[src/rtl/m_axi_reg_pkg.sv]
// Shared types and constants for the single-beat AXI register master.
package m_axi_reg_pkg;

   localparam int unsigned TMR_W         = 16;
   localparam logic [1:0]  AXI_RESP_OKAY = 2'b00;

   typedef enum logic [2:0] {
      S_IDLE,
      S_WR_REQ,
      S_WR_RESP,
      S_RD_REQ,
      S_RD_DATA,
      S_RSP
   } state_e;

   typedef enum logic [1:0] {
      RSP_OK      = 2'b00,
      RSP_BUSERR  = 2'b01,
      RSP_IDERR   = 2'b10,
      RSP_TIMEOUT = 2'b11
   } status_e;

   typedef struct packed {
      logic        we;
      logic [31:0] addr;
      logic [31:0] wdata;
      logic [3:0]  wstrb;
   } cmd_t;

endpackage

[src/rtl/m_axi_reg_if.sv]
// AXI channel bundle between the register master and the register slave.
interface m_axi_reg_if;

   logic [3:0]  awid;
   logic [31:0] awaddr;
   logic        awvalid;
   logic        awready;

   logic [3:0]  wid;
   logic [31:0] wdata;
   logic [3:0]  wstrb;
   logic        wlast;
   logic        wvalid;
   logic        wready;

   logic [3:0]  arid;
   logic [31:0] araddr;
   logic        arvalid;
   logic        arready;

   logic [3:0]  rid;
   logic [31:0] rdata;
   logic [3:0]  rstrb;
   logic        rlast;
   logic        rvalid;
   logic        rready;

   logic [3:0]  bid;
   logic [1:0]  bresp;
   logic        bvalid;
   logic        bready;

   modport master (
      output awid, awaddr, awvalid, input awready,
      output wid, wdata, wstrb, wlast, wvalid, input wready,
      output arid, araddr, arvalid, input arready,
      input  rid, rdata, rstrb, rlast, rvalid, output rready,
      input  bid, bresp, bvalid, output bready
   );

   modport slave (
      input  awid, awaddr, awvalid, output awready,
      input  wid, wdata, wstrb, wlast, wvalid, output wready,
      input  arid, araddr, arvalid, output arready,
      output rid, rdata, rstrb, rlast, rvalid, input rready,
      output bid, bresp, bvalid, input bready
   );

endinterface

[src/rtl/axi_wait_timer.sv]
// Cycle counter bounding the wait for a B or R beat; expires on the last allowed cycle.
module axi_wait_timer
   import m_axi_reg_pkg::*;
(
   input  logic             clk,
   input  logic             areset,
   input  logic             clr_i,
   input  logic             en_i,
   input  logic [TMR_W-1:0] last_i,
   output logic             expire_o
);

   logic [TMR_W-1:0] cnt_q;

   // Count waiting cycles; clear takes priority so each wait starts from zero.
   always_ff @(posedge clk or negedge areset) begin
      if (!areset) begin
         cnt_q <= '0;
      end else if (clr_i) begin
         cnt_q <= '0;
      end else if (en_i) begin
         cnt_q <= cnt_q + 1'b1;
      end
   end

   assign expire_o = en_i && (cnt_q == last_i);

endmodule

[src/rtl/m_axi_reg_master.sv]
// Turns local single-word commands into single-beat AXI reads/writes, one at a time.
module m_axi_reg_master
   import m_axi_reg_pkg::*;
#(
   parameter logic [3:0]  AXI_ID         = 4'h0,
   parameter int unsigned TIMEOUT_CYCLES = 256
) (
   input  logic         clk,
   input  logic         areset,
   input  logic         cmd_valid_i,
   output logic         cmd_ready_o,
   input  logic         cmd_we_i,
   input  logic [31:0]  cmd_addr_i,
   input  logic [31:0]  cmd_wdata_i,
   input  logic [3:0]   cmd_wstrb_i,
   output logic         rsp_valid_o,
   input  logic         rsp_ready_i,
   output logic [31:0]  rsp_rdata_o,
   output logic [1:0]   rsp_status_o,
   output logic         stray_o,
   m_axi_reg_if.master  bus
);

   localparam logic [TMR_W-1:0] TMO_LAST = TMR_W'(TIMEOUT_CYCLES - 1);

   state_e      state_q, state_d;
   cmd_t        cmd_q, cmd_d;
   logic        awvalid_q, awvalid_d;
   logic        wvalid_q, wvalid_d;
   logic        arvalid_q, arvalid_d;
   logic [31:0] rdata_q, rdata_d;
   status_e     status_q, status_d;
   logic        stray_q, stray_d;
   logic        tmr_clr, tmr_en, tmr_expire;
   logic        aw_done, w_done;
   logic        unused_sig;

   // rlast/rstrb carry nothing for single beats; the direction bit is implied by state.
   assign unused_sig = ^{bus.rstrb, bus.rlast, cmd_q.we};

   assign tmr_en = (state_q == S_WR_RESP) || (state_q == S_RD_DATA);

   axi_wait_timer u_timer (
      .clk      (clk),
      .areset   (areset),
      .clr_i    (tmr_clr),
      .en_i     (tmr_en),
      .last_i   (TMO_LAST),
      .expire_o (tmr_expire)
   );

   // A channel counts as done once its valid has dropped or handshakes this cycle.
   assign aw_done = !awvalid_q || bus.awready;
   assign w_done  = !wvalid_q  || bus.wready;

   // State and datapath registers; reset aborts any transaction in flight.
   always_ff @(posedge clk or negedge areset) begin
      if (!areset) begin
         state_q   <= S_IDLE;
         cmd_q     <= '0;
         awvalid_q <= 1'b0;
         wvalid_q  <= 1'b0;
         arvalid_q <= 1'b0;
         rdata_q   <= '0;
         status_q  <= RSP_OK;
         stray_q   <= 1'b0;
      end else begin
         state_q   <= state_d;
         cmd_q     <= cmd_d;
         awvalid_q <= awvalid_d;
         wvalid_q  <= wvalid_d;
         arvalid_q <= arvalid_d;
         rdata_q   <= rdata_d;
         status_q  <= status_d;
         stray_q   <= stray_d;
      end
   end

   // Next-state logic: accept, issue request, wait for beat or timeout, hold response.
   always_comb begin
      state_d   = state_q;
      cmd_d     = cmd_q;
      awvalid_d = awvalid_q;
      wvalid_d  = wvalid_q;
      arvalid_d = arvalid_q;
      rdata_d   = rdata_q;
      status_d  = status_q;
      stray_d   = 1'b0;
      tmr_clr   = 1'b0;
      case (state_q)
         S_IDLE: begin
            stray_d = bus.bvalid || bus.rvalid;
            if (cmd_valid_i) begin
               cmd_d = '{we: cmd_we_i, addr: cmd_addr_i, wdata: cmd_wdata_i, wstrb: cmd_wstrb_i};
               if (cmd_we_i) begin
                  state_d   = S_WR_REQ;
                  awvalid_d = 1'b1;
                  wvalid_d  = 1'b1;
               end else begin
                  state_d   = S_RD_REQ;
                  arvalid_d = 1'b1;
               end
            end
         end
         S_WR_REQ: begin
            if (awvalid_q && bus.awready) awvalid_d = 1'b0;
            if (wvalid_q && bus.wready)   wvalid_d  = 1'b0;
            if (aw_done && w_done) begin
               state_d = S_WR_RESP;
               tmr_clr = 1'b1;
            end
         end
         S_WR_RESP: begin
            if (bus.bvalid) begin
               state_d = S_RSP;
               rdata_d = '0;
               if (bus.bid != AXI_ID)                  status_d = RSP_IDERR;
               else if (bus.bresp != AXI_RESP_OKAY)    status_d = RSP_BUSERR;
               else                                    status_d = RSP_OK;
            end else if (tmr_expire) begin
               state_d  = S_RSP;
               rdata_d  = '0;
               status_d = RSP_TIMEOUT;
            end
         end
         S_RD_REQ: begin
            if (bus.arready) begin
               arvalid_d = 1'b0;
               state_d   = S_RD_DATA;
               tmr_clr   = 1'b1;
            end
         end
         S_RD_DATA: begin
            if (bus.rvalid) begin
               state_d  = S_RSP;
               rdata_d  = bus.rdata;
               status_d = (bus.rid != AXI_ID) ? RSP_IDERR : RSP_OK;
            end else if (tmr_expire) begin
               state_d  = S_RSP;
               rdata_d  = '0;
               status_d = RSP_TIMEOUT;
            end
         end
         S_RSP: begin
            if (rsp_ready_i) state_d = S_IDLE;
         end
         default: state_d = S_IDLE;
      endcase
   end

   assign cmd_ready_o  = (state_q == S_IDLE);
   assign rsp_valid_o  = (state_q == S_RSP);
   assign rsp_rdata_o  = rdata_q;
   assign rsp_status_o = status_q;
   assign stray_o      = stray_q;

   assign bus.awid    = AXI_ID;
   assign bus.awaddr  = cmd_q.addr;
   assign bus.awvalid = awvalid_q;
   assign bus.wid     = AXI_ID;
   assign bus.wdata   = cmd_q.wdata;
   assign bus.wstrb   = cmd_q.wstrb;
   assign bus.wlast   = 1'b1;
   assign bus.wvalid  = wvalid_q;
   assign bus.arid    = AXI_ID;
   assign bus.araddr  = cmd_q.addr;
   assign bus.arvalid = arvalid_q;
   assign bus.bready  = (state_q == S_IDLE) || (state_q == S_WR_RESP);
   assign bus.rready  = (state_q == S_IDLE) || (state_q == S_RD_DATA);

endmodule

[src/flat_wrapper.sv]
// flat-port wrapper written by rule: the top's interface ports become plain ports
module m_axi_reg_master_flat import m_axi_reg_pkg::*;
#(
   parameter logic [3:0]  AXI_ID         = 4'h0,
   parameter int unsigned TIMEOUT_CYCLES = 256
)
  (clk, areset, cmd_valid_i, cmd_ready_o, cmd_we_i, cmd_addr_i, cmd_wdata_i, cmd_wstrb_i, rsp_valid_o, rsp_ready_i, rsp_rdata_o, rsp_status_o, stray_o, bus_awid, bus_awaddr, bus_awvalid, bus_awready, bus_wid, bus_wdata, bus_wstrb, bus_wlast, bus_wvalid, bus_wready, bus_arid, bus_araddr, bus_arvalid, bus_arready, bus_rid, bus_rdata, bus_rstrb, bus_rlast, bus_rvalid, bus_rready, bus_bid, bus_bresp, bus_bvalid, bus_bready);
  m_axi_reg_if bus_i ();
  input  logic clk;
  input  logic areset;
  input  logic cmd_valid_i;
  output logic cmd_ready_o;
  input  logic cmd_we_i;
  input  logic [31:0] cmd_addr_i;
  input  logic [31:0] cmd_wdata_i;
  input  logic [3:0] cmd_wstrb_i;
  output logic rsp_valid_o;
  input  logic rsp_ready_i;
  output logic [31:0] rsp_rdata_o;
  output logic [1:0] rsp_status_o;
  output logic stray_o;
  output wire logic [$bits(bus_i.awid)-1:0] bus_awid;
  output wire logic [$bits(bus_i.awaddr)-1:0] bus_awaddr;
  output wire logic [$bits(bus_i.awvalid)-1:0] bus_awvalid;
  input wire logic [$bits(bus_i.awready)-1:0] bus_awready;
  output wire logic [$bits(bus_i.wid)-1:0] bus_wid;
  output wire logic [$bits(bus_i.wdata)-1:0] bus_wdata;
  output wire logic [$bits(bus_i.wstrb)-1:0] bus_wstrb;
  output wire logic [$bits(bus_i.wlast)-1:0] bus_wlast;
  output wire logic [$bits(bus_i.wvalid)-1:0] bus_wvalid;
  input wire logic [$bits(bus_i.wready)-1:0] bus_wready;
  output wire logic [$bits(bus_i.arid)-1:0] bus_arid;
  output wire logic [$bits(bus_i.araddr)-1:0] bus_araddr;
  output wire logic [$bits(bus_i.arvalid)-1:0] bus_arvalid;
  input wire logic [$bits(bus_i.arready)-1:0] bus_arready;
  input wire logic [$bits(bus_i.rid)-1:0] bus_rid;
  input wire logic [$bits(bus_i.rdata)-1:0] bus_rdata;
  input wire logic [$bits(bus_i.rstrb)-1:0] bus_rstrb;
  input wire logic [$bits(bus_i.rlast)-1:0] bus_rlast;
  input wire logic [$bits(bus_i.rvalid)-1:0] bus_rvalid;
  output wire logic [$bits(bus_i.rready)-1:0] bus_rready;
  input wire logic [$bits(bus_i.bid)-1:0] bus_bid;
  input wire logic [$bits(bus_i.bresp)-1:0] bus_bresp;
  input wire logic [$bits(bus_i.bvalid)-1:0] bus_bvalid;
  output wire logic [$bits(bus_i.bready)-1:0] bus_bready;
  assign bus_awid = bus_i.awid;
  assign bus_awaddr = bus_i.awaddr;
  assign bus_awvalid = bus_i.awvalid;
  assign bus_i.awready = bus_awready;
  assign bus_wid = bus_i.wid;
  assign bus_wdata = bus_i.wdata;
  assign bus_wstrb = bus_i.wstrb;
  assign bus_wlast = bus_i.wlast;
  assign bus_wvalid = bus_i.wvalid;
  assign bus_i.wready = bus_wready;
  assign bus_arid = bus_i.arid;
  assign bus_araddr = bus_i.araddr;
  assign bus_arvalid = bus_i.arvalid;
  assign bus_i.arready = bus_arready;
  assign bus_i.rid = bus_rid;
  assign bus_i.rdata = bus_rdata;
  assign bus_i.rstrb = bus_rstrb;
  assign bus_i.rlast = bus_rlast;
  assign bus_i.rvalid = bus_rvalid;
  assign bus_rready = bus_i.rready;
  assign bus_i.bid = bus_bid;
  assign bus_i.bresp = bus_bresp;
  assign bus_i.bvalid = bus_bvalid;
  assign bus_bready = bus_i.bready;
  m_axi_reg_master #(.AXI_ID(AXI_ID), .TIMEOUT_CYCLES(TIMEOUT_CYCLES)) u_core (.clk(clk), .areset(areset), .cmd_valid_i(cmd_valid_i), .cmd_ready_o(cmd_ready_o), .cmd_we_i(cmd_we_i), .cmd_addr_i(cmd_addr_i), .cmd_wdata_i(cmd_wdata_i), .cmd_wstrb_i(cmd_wstrb_i), .rsp_valid_o(rsp_valid_o), .rsp_ready_i(rsp_ready_i), .rsp_rdata_o(rsp_rdata_o), .rsp_status_o(rsp_status_o), .stray_o(stray_o), .bus(bus_i));
endmodule
[config.mk]
export PLATFORM = asap7
export DESIGN_NAME = m_axi_reg_master_flat
export DESIGN_NICKNAME = d
export VERILOG_FILES = /design/src/rtl/m_axi_reg_pkg.sv /design/src/rtl/m_axi_reg_if.sv /design/src/rtl/axi_wait_timer.sv /design/src/rtl/m_axi_reg_master.sv /design/src/flat_wrapper.sv
export SDC_FILE = /design/constraint.sdc
export NUM_CORES = 1
export LEC_CHECK = 0
export BUFFER_PORTS_ARGS = -buffer_cell BUFx2_ASAP7_75t_R
export CAP_MARGIN = 20
export CORE_MARGIN = 2
export CORE_UTILIZATION = 40
export CORNER = TC
export CTS_BUF_LIST = BUFx8_ASAP7_75t_R
export CTS_CLUSTER_DIAMETER = 20
export DETAILED_ROUTE_END_ITERATION = 7
export PLACE_DENSITY_LB_ADDON = 0.2
export SLEW_MARGIN = 20
export SYNTH_ARGS = -nofsm -noshare
export SYNTH_HDL_FRONTEND = slang
export SYNTH_SLANG_ARGS = --single-unit
[constraint.sdc]
# times in ps, capacitances in fF
create_clock -name clk -period 560 [get_ports clk]
set_input_delay 112 -clock clk [delete_from_list [all_inputs] [get_ports clk]]
set_output_delay 112 -clock clk [all_outputs]
set_load 10 [all_outputs]
==> flow_summary.yaml, run 1 <==
timing:
  final-max-slew-violation-count: 0
  slew_headroom: 0.289
  fin_crit_sh: 0.714
  fin_crit_ps: 400
  finalSetupTns_ps: 0
  skew_ps: 4.64
  rsz0062_at_grt: "no"
  max_freq_mhz: 2500
  hold_viol: 0
  worstMarginPinSlew_ps: 227
  hold_ws_ps: 61.8
  setup-violations-final: 0
  worst_slack_ps: 160
clocking:
  cts_tree: "built"
  cts_buffers: 17
  cts_root_buf: "BUFx8"
  hold_buffers: 0
  cts_num_sinks: 125
  cts_setup_buffers: 0
  cts_max_level: 4
  cts_resized: 0
  clk_latency_ps: 63
  path_clk_slew_ps: 18
  clockBufferDepth: 2
routing:
  viasPerCell: 6.08
  drtAntennaViolNets: 0
  drtIter0Drc: 112
  routed_wl_um: 2210
  wire_per_inst_um: 2.08
  first_pass_iters: 3
  drc: 0
  vias: 6476
placement:
  portBuffers: 261
  place_ws_ps: 150
  hpwl_um: 1740
  place_congestion: 0.548
synthesis:
  syn_area_um2: 85.8
  synth-main-ff-cell: "DFFASRHQNx1"
  syn-mean-instance-area_um2: 0.142
  ys_seq_area_frac: 0.552
  async_flop_share: 1.00
  synth_seq_cells: 125
  ys_types: 32
  syn_inst: 606
  ys_warn_count: 1
flow_run:
  maxCapViolCount: 0
critical_path:
  cp_max_fo: 32
  cp-start-kind: "register"
  path_class: "register to register"
  critPathArrivalTime_ps: 442
  crit_required_ps: 603
  end_kind: "register"
power:
  powerDensity_nw_per_um2: 15400
  fin_total_pwr_w: 0.00175
  p_comb_frac: 0.598
  switching_share: 0.543
  p_switching_w: 0.000950
  peakVddDrop_mv: 4.83
  p_int_w: 0.000799
  power_frac_seq: 0.262
  leakagePower_nw: 72.4
  clkPwrFrac: 0.140
worst_hold_path:
  hp-class: "input pin to async pin"
global_route:
  grt_use_total: 0.0747
  grt_pass1_wl_um: 3280
  overflow: 0
  grt_pass1_vias: 5881
  grt_max_degree: 127
final_layout:
  fill_cells: 1218
  nNetsFinal: 1072
  seq_area_um2: 47.4
  syn2layout_area_growth_pct: 32.4
  multi_input_area_um2: 27.4
  drive_gt1_frac: 0.346
  utilization: 0.545
  final_common_cell: "BUFx2"
  n_antenna_cell: 0
  layout_common_cells: "BUFx2, TIEHIx1, DFFASRHQNx1"
floorplanning:
  coreArea_um2: 209
  fp.dieW_um: 18.6
  initial_core_util: 0.411
  die_h_um: 18.6
  dieArea_um2: 348
  top_level_ports: 280
  core.rowCount: 53
run_status:
  status: "finished, final reports clean"
==> layer usage <==
metal	global-route usage	vias to the layer above	wire length [um]	part of all wire
M2	0.160	3390	794	0.36
M3	0.122	479	883	0.40
M5	0.0414	0	202	0.091
M4	0.0510	163	333	0.15
M6	0	0	0	0
M1	-	2444	-	-
M7	0	-	0	0
==> kinds of logic (layout without fill, tap and decap cells) <==
| group | after synthesis | in the layout | synth area share |
|---|---|---|---|
| simple gates | 151 | 151 | 0.160 |
| other cells | 2 | 138 | 0.00102 |
| compound gates | 130 | 130 | 0.151 |
| xor+xnor | 4 | 4 | 0.00764 |
| flops | 125 | 125 | 0.552 |
| buf+inv | 194 | 412 | 0.128 |
==> power groups by stage <==
stage / combinational [W] / sequential (W) / clock, W
after floorplan: 0.000896 / 0.000449 / 0
after global placement: 0.00105 / 0.000463 / 0
after detailed placement: 0.00105 / 0.000465 / 0
after CTS: 0.00105 / 0.000459 / 0.000249
after global routing: 0.00108 / 0.000465 / 0.000258
final: 0.00105 / 0.000458 / 0.000244
==> critical path, cell delays in order (launching register included) <==
cell and delay, ps:
DFFASRHQNx1 106, XNOR2x1 42, NOR3x1 37, NAND2x1 26
AND3x1 100, AO32x1 55
==> sequential cells by signal (all words and copies together) (netlist names) <==
signal	flops
u_core.bus.awvalid	1
u_core.bus.araddr	32
u_core.rsp_status_o	2
u_core.u_timer.cnt_q	16
u_core.bus.wvalid	1
u_core.stray_o	1
u_core.bus.arvalid	1
u_core.rsp_rdata_o	32
u_core.state_q	3
u_core.bus.wstrb	4
u_core.bus.wdata	32
==> stage by stage <==
| stage | instance area, um^2 | cells |
|---|---|---|
| 2_1_floorplan | 91.8 | 742 |
| 3_3_place_gp | 108 | 1034 |
| 3_5_place_dp | 108 | 1034 |
| 4_1_cts | 114 | 1066 |
| 5_1_grt | 114 | 1066 |
| 6_report | 114 | 1066 |
==> synthesized netlist by cell type (2+ instances only) <==
library cell,number,area (um^2)
DFFASRHQNx1,125,47.4
AO32x1,34,3.97
OA21x2,8,0.816
AND2x2,10,0.875
AO21x1,76,6.65
NAND2x1,20,1.75
INVx1,116,5.07
AND3x1,17,1.49
NOR2x1,72,6.30
OR4x1,5,0.510
XOR2x2,3,0.481
OA22x2,2,0.292
OAI21x1,3,0.350
OR2x2,5,0.437
OR5x1,5,0.583
OA211x2,3,0.350
AND4x1,4,0.408
NOR3x1,2,0.321
OR3x1,7,0.612
AOI21x1,3,0.350
BUFx2,68,4.96
BUFx3,8,0.700
==> final timing paths <==
| path | startpoint | endpoint | slack [ps] | cells after the start |
|---|---|---|---|---|
| worst max-delay path | u_core.state_q[1] | u_core.rsp_rdata_o[26] | 160 | 5 |
| worst min-delay path | areset | u_core.bus.araddr[8] | 62 | 1 |
| worst max register to register | u_core.state_q[1] | u_core.rsp_rdata_o[26] | 160 | 5 |
| worst min register to register | u_core.rsp_rdata_o[21] | u_core.rsp_rdata_o[21] | 67 | 2 |
| max in group asynchronous | areset | u_core.rsp_status_o[1] | 335 | 2 |
| min in group clk | u_core.rsp_rdata_o[21] | u_core.rsp_rdata_o[21] | 67 | 2 |
==> cell type report <==
type | count | area share
timing repair buffer | 263 | 0.171
clock buffer | 17 | 0.0262
inverter | 117 | 0.0452
clock inverter | 15 | 0.0196
tie | 138 | 0.0531
multi-input combinational | 285 | 0.241
tap | 106 | 0.0272
sequential | 125 | 0.417
Note: power is estimated with default switching activity, not from simulation.
==> run 2: changes to the inputs <==
==> constraint.sdc (replaced) <==
# times in ps, capacitances in fF
create_clock -name clk -period 368 [get_ports clk]
set_input_delay 73.6 -clock clk [delete_from_list [all_inputs] [get_ports clk]]
set_output_delay 73.6 -clock clk [all_outputs]
set_load 10 [all_outputs]
==> run 2 against run 1 <==
Against the previous run: total power is 52% higher; global-route usage is 0.15 points higher; hold slack worse by 30 ps; non-clock buffer count is 13 higher; combinational power is 53% higher; via count is 1.3% higher; largest cell class unchanged; worst setup slack worse by 140 ps; routed wire length is 0.23% higher; clock power is 48% higher.
==> flow_summary.yaml, run 2 (synthesis gave the netlist of run 1 again) <==
global_route:
  overflow: 0
  grt_max_degree: 51
  grt_pass1_vias: 6092
  grt_pass1_wl_um: 3370
  grt_use_total: 0.0762
clocking:
  cts_buffers: 17
  hold_buffers: 0
  clk_latency_ps: 62
  path_clk_slew_ps: 16
  cts_max_level: 4
  cts_num_sinks: 125
  cts_setup_buffers: 0
  clockBufferDepth: 2
  cts_resized: 0
  cts_tree: "built"
  cts_root_buf: "BUFx8"
final_layout:
  seq_area_um2: 47.4
  n_antenna_cell: 0
  nNetsFinal: 1085
  fill_cells: 1170
  final_common_cell: "BUFx2"
  syn2layout_area_growth_pct: 33.0
  multi_input_area_um2: 27.4
  layout_common_cells: "BUFx2, TIEHIx1, DFFASRHQNx1"
  drive_gt1_frac: 0.354
  final_cells: 1079
flow_run:
  maxCapViolCount: 0
critical_path:
  cp-start-kind: "register"
  cp_max_fo: 12
  end_kind: "output pin"
  critPathArrivalTime_ps: 279
  reg2reg_from: "u_core.u_timer.cnt_q[6]"
  reg2reg_depth: 5
  critPathLaunch: "u_core.state_q[0]"
  crit_required_ps: 294
  path_class: "register to output pin"
routing:
  first_pass_iters: 4
  vias: 6559
  wire_per_inst_um: 2.06
  drtAntennaViolNets: 0
  drtIter0Drc: 192
  routed_wl_um: 2220
  viasPerCell: 6.08
  drc: 0
timing:
  rsz0062_at_grt: "no"
  skew_ps: 4.07
  fin_crit_sh: 0.958
  worst_slack_ps: 15.6
  hold_viol: 0
  slew_headroom: 0.487
  setup-violations-final: 0
  finalSetupTns_ps: 0
  max_freq_mhz: 2840
  final-max-slew-violation-count: 0
  fin_crit_ps: 352
  worstMarginPinSlew_ps: 164
run_status:
  status: "finished, final reports clean"
power:
  peakVddDrop_mv: 7.82
  fin_total_pwr_w: 0.00266
  powerDensity_nw_per_um2: 23300
  leakagePower_nw: 74.3
floorplanning:
  die_h_um: 18.6
  fp.dieW_um: 18.6
  core.rowCount: 53
  top_level_ports: 280
  initial_core_util: 0.411
  dieArea_um2: 348
  coreArea_um2: 209
placement:
  place_inst: 1047
  place_ws_ps: 40.5
  portBuffers: 261
  hpwl_um: 1780
  place_congestion: 0.553
worst_hold_path:
  worstHoldStart: "cmd_addr_i[14]"
  hp-class: "input pin to register"
  whs_path_depth: 2
-- run 2: critical path, cell delays in order, from the launching register on --
cell and delay (ps):
DFFASRHQNx1 87, INVx2 44, AND3x1 41, BUFx2 43
-- run 2: through the flow --
stage / instance area [um^2] / hold WS (ps) / util
3_3_place_gp: 110 / 67.7 / 0.526
2_1_floorplan: 91.8 / 52.4 / -
4_1_cts: 114 / 28.7 / 0.547
6_report: 114 / 31.5 / 0.547
3_5_place_dp: 110 / 67.9 / 0.526
5_1_grt: 114 / 26.8 / 0.547
-- run 2: layer usage --
layer,up-vias,routed length [um],track usage
M1,2470,-,-
M5,0,176,0.0381
M6,0,0,0
M3,522,904,0.130
M7,-,0,0
M4,155,339,0.0491
M2,3412,800,0.164
-- run 2: final cells by class --
type,instances,share of cell area
inverter,117,0.0450
tap,106,0.0271
multi-input combinational,285,0.240
clock buffer,19,0.0291
tie,138,0.0529
sequential,125,0.415
clock inverter,13,0.00984
timing repair buffer,276,0.181
-- run 2: final timing paths --
kind | end | slack (ps)
worst min-delay path | u_core.bus.araddr[14] | 32
worst max register to register | u_core.u_timer.cnt_q[15] | 37
worst min register to register | u_core.rsp_rdata_o[5] | 67
worst max-delay path | rsp_valid_o | 16
max in group asynchronous | u_core.bus.wdata[4] | 227
min in group asynchronous | u_core.bus.araddr[6] | 34
-- run 2: where the power goes --
group	internal, W	switching (W)	leakage [nW]
registers	0.000587	0.000103	20.5
clock network	0.000191	0.000169	5.84
logic	0.000456	0.00116	48.0
==> run 3: changes to the inputs <==
--- a/config.mk
+++ b/config.mk
@@ -8,7 +8,7 @@
 export BUFFER_PORTS_ARGS = -buffer_cell BUFx2_ASAP7_75t_R
 export CAP_MARGIN = 20
 export CORE_MARGIN = 2
-export CORE_UTILIZATION = 40
+export CORE_UTILIZATION = 29
 export CORNER = TC
 export CTS_BUF_LIST = BUFx8_ASAP7_75t_R
 export CTS_CLUSTER_DIAMETER = 20
==> constraint.sdc (replaced) <==
# times in ps, capacitances in fF
create_clock -name clk -period 310 [get_ports clk]
set_input_delay 62 -clock clk [delete_from_list [all_inputs] [get_ports clk]]
set_output_delay 62 -clock clk [all_outputs]
set_load 10 [all_outputs]
==> run 3 against run 2 <==
Against the previous run: critical path depth is 2 higher; non-clock buffer count is 18 higher; die area is 29% higher; total power is 21% higher; global-route usage is 1.3 points lower; critical path type is now register to register.
==> flow_summary.yaml, run 3 (synthesis gave the netlist of run 1 again) <==
routing:
  wire_per_inst_um: 2.13
  first_pass_iters: 4
  drtIter0Drc: 169
  drc: 0
  drtAntennaViolNets: 0
  routed_wl_um: 2380
  vias: 6599
  viasPerCell: 5.91
clocking:
  path_clk_slew_ps: 17
  clockBufferDepth: 2
  cts_max_level: 4
  clk_latency_ps: 63
  cts_buffers: 17
  hold_buffers: 0
  cts_tree: "built"
  cts_num_sinks: 125
  cts_root_buf: "BUFx8"
final_layout:
  final_common_cell: "BUFx2"
  seq_area_um2: 47.4
  fill_cells: 1605
  syn2layout_area_growth_pct: 36.0
  drive_gt1_frac: 0.367
  layout_common_cells: "BUFx2, TIEHIx1, DFFASRHQNx1"
  multi_input_area_um2: 27.4
  nNetsFinal: 1103
  n_antenna_cell: 0
  utilization: 0.401
critical_path:
  cp-start-kind: "register"
  path_class: "register to register"
  path_cells: "OR5x1, OR5x1, OR5x1, XOR2x2, AND2x4"
  critPathArrivalTime_ps: 344
  crit_required_ps: 353
  r2r-end: "u_core.u_timer.cnt_q[15]"
  crit_top_cell: "OR5x1"
  slowest_stage: "DFFASRHQNx1"
  reg2reg_from: "u_core.u_timer.cnt_q[8]"
  path_buf_inv: 0
  end_kind: "register"
  crit_family: "simple AND/OR/NAND/NOR gates"
  max_stage_delay_ps: 62
  reg2reg_depth: 5
  cp_max_fo: 3
  critPathLaunch: "u_core.u_timer.cnt_q[8]"
  rrSetupSlack_ps: 9
global_route:
  grt_pass1_wl_um: 3580
  grt_use_total: 0.0631
  grt_max_degree: 42
  overflow: 0
  grt_pass1_vias: 6129
timing:
  hold_viol: 0
  worstMarginPinSlew_ps: 112
  skew_ps: 4.52
  fin_crit_sh: 0.972
  rsz0062_at_grt: "yes"
  fin_crit_ps: 301
  setup-violations-final: 0
  max_freq_mhz: 3320
  finalSetupTns_ps: 0
  slew_headroom: 0.649
  final-max-slew-violation-count: 0
placement:
  hpwl_um: 1870
  portBuffers: 261
  place_congestion: 0.544
worst_hold_path:
  hp-class: "input pin to async pin"
floorplanning:
  initial_core_util: 0.295
  core.rowCount: 63
  dieArea_um2: 450
  top_level_ports: 280
  coreArea_um2: 291
  die_h_um: 21.2
  fp.dieW_um: 21.2
power:
  p_comb_frac: 0.611
  clkPwrFrac: 0.137
  peakVddDrop_mv: 6.63
  p_switching_w: 0.00169
  switching_share: 0.527
  p_int_w: 0.00152
  leakagePower_nw: 78.0
  powerDensity_nw_per_um2: 27500
  power_frac_seq: 0.252
flow_run:
  maxCapViolCount: 0
run_status:
  status: "finished, final reports clean"
run 3: changes by cell type in the layout (fill, tap and decap cells not counted), moves of 2 or more:
cell | before | now
BUFx2 | 260 | 258
INVx6 | 4 | 0
BUFx6f | 5 | 7
BUFx8 | 19 | 22
BUFx3 | 11 | 27
INVx3 | 3 | 5
run 3: repair_timing:
item,in CTS,in global routing
pin swaps,0,3
resized for setup,5,1
setup buffers,4,1
endpoints found under the setup margin,2,3
run 3: routing by layer:
metal	GRT usage	wire (um)	vias to the layer above
M1	-	-	2505
M2	0.137	949	3480
M3	0.105	955	465
M4	0.0418	309	147
M5	0.0305	170	2
M6	0	0	0
M7	0	0	-
run 3: worst reg2reg max path: cells and delay by family (launching register included):
family           cells  stage delay (ps)
flip-flops           1               62
XOR/XNOR             1               38
AND/OR/NAND/NOR      4              183
run 3: stage by stage:
step	power (W)	hold slack, ps	cells	cell area, um^2	setup slack [ps]
after global placement	0.00278	67.8	1080	112	7.78
after floorplan	0.00243	40.8	742	91.8	-9.47
after detailed placement	0.00278	68.0	1080	112	6.09
after global routing	0.00332	1.31	1117	117	-0.120
after CTS	0.00325	3.18	1116	117	0.855
final	0.00321	3.52	1117	117	8.69
run 3: layout make-up:
cell class | instances | area share
repair buffers | 294 | 0.193
inverters | 117 | 0.0441
tie cells | 138 | 0.0517
multi-input cells | 285 | 0.235
clock inverters | 10 | 0.00649
clock buffers | 22 | 0.0330
well taps | 126 | 0.0315
flip-flops and latches | 125 | 0.406
run 3: power groups by stage:
stage               Clock, W  Combinational (W)  Sequential [W]
floorplan                  0            0.00162        0.000811
global placement           0            0.00196        0.000824
detailed placement         0            0.00196        0.000828
CTS                 0.000453            0.00198        0.000812
global route        0.000469            0.00203        0.000823
finish              0.000440            0.00196        0.000811
run 3: how the worst max path moves through the flow:
stage	endpoint	slack, ps	cells after the start
global route	u_core.u_timer.cnt_q[14]	-0.1	6
CTS	u_core.u_timer.cnt_q[15]	0.9	5
detailed placement	u_core.u_timer.cnt_q[14]	6	6
floorplan	u_core.u_timer.cnt_q[15]	-9	5
global placement	u_core.u_timer.cnt_q[14]	8	6
finish	u_core.u_timer.cnt_q[15]	9	5
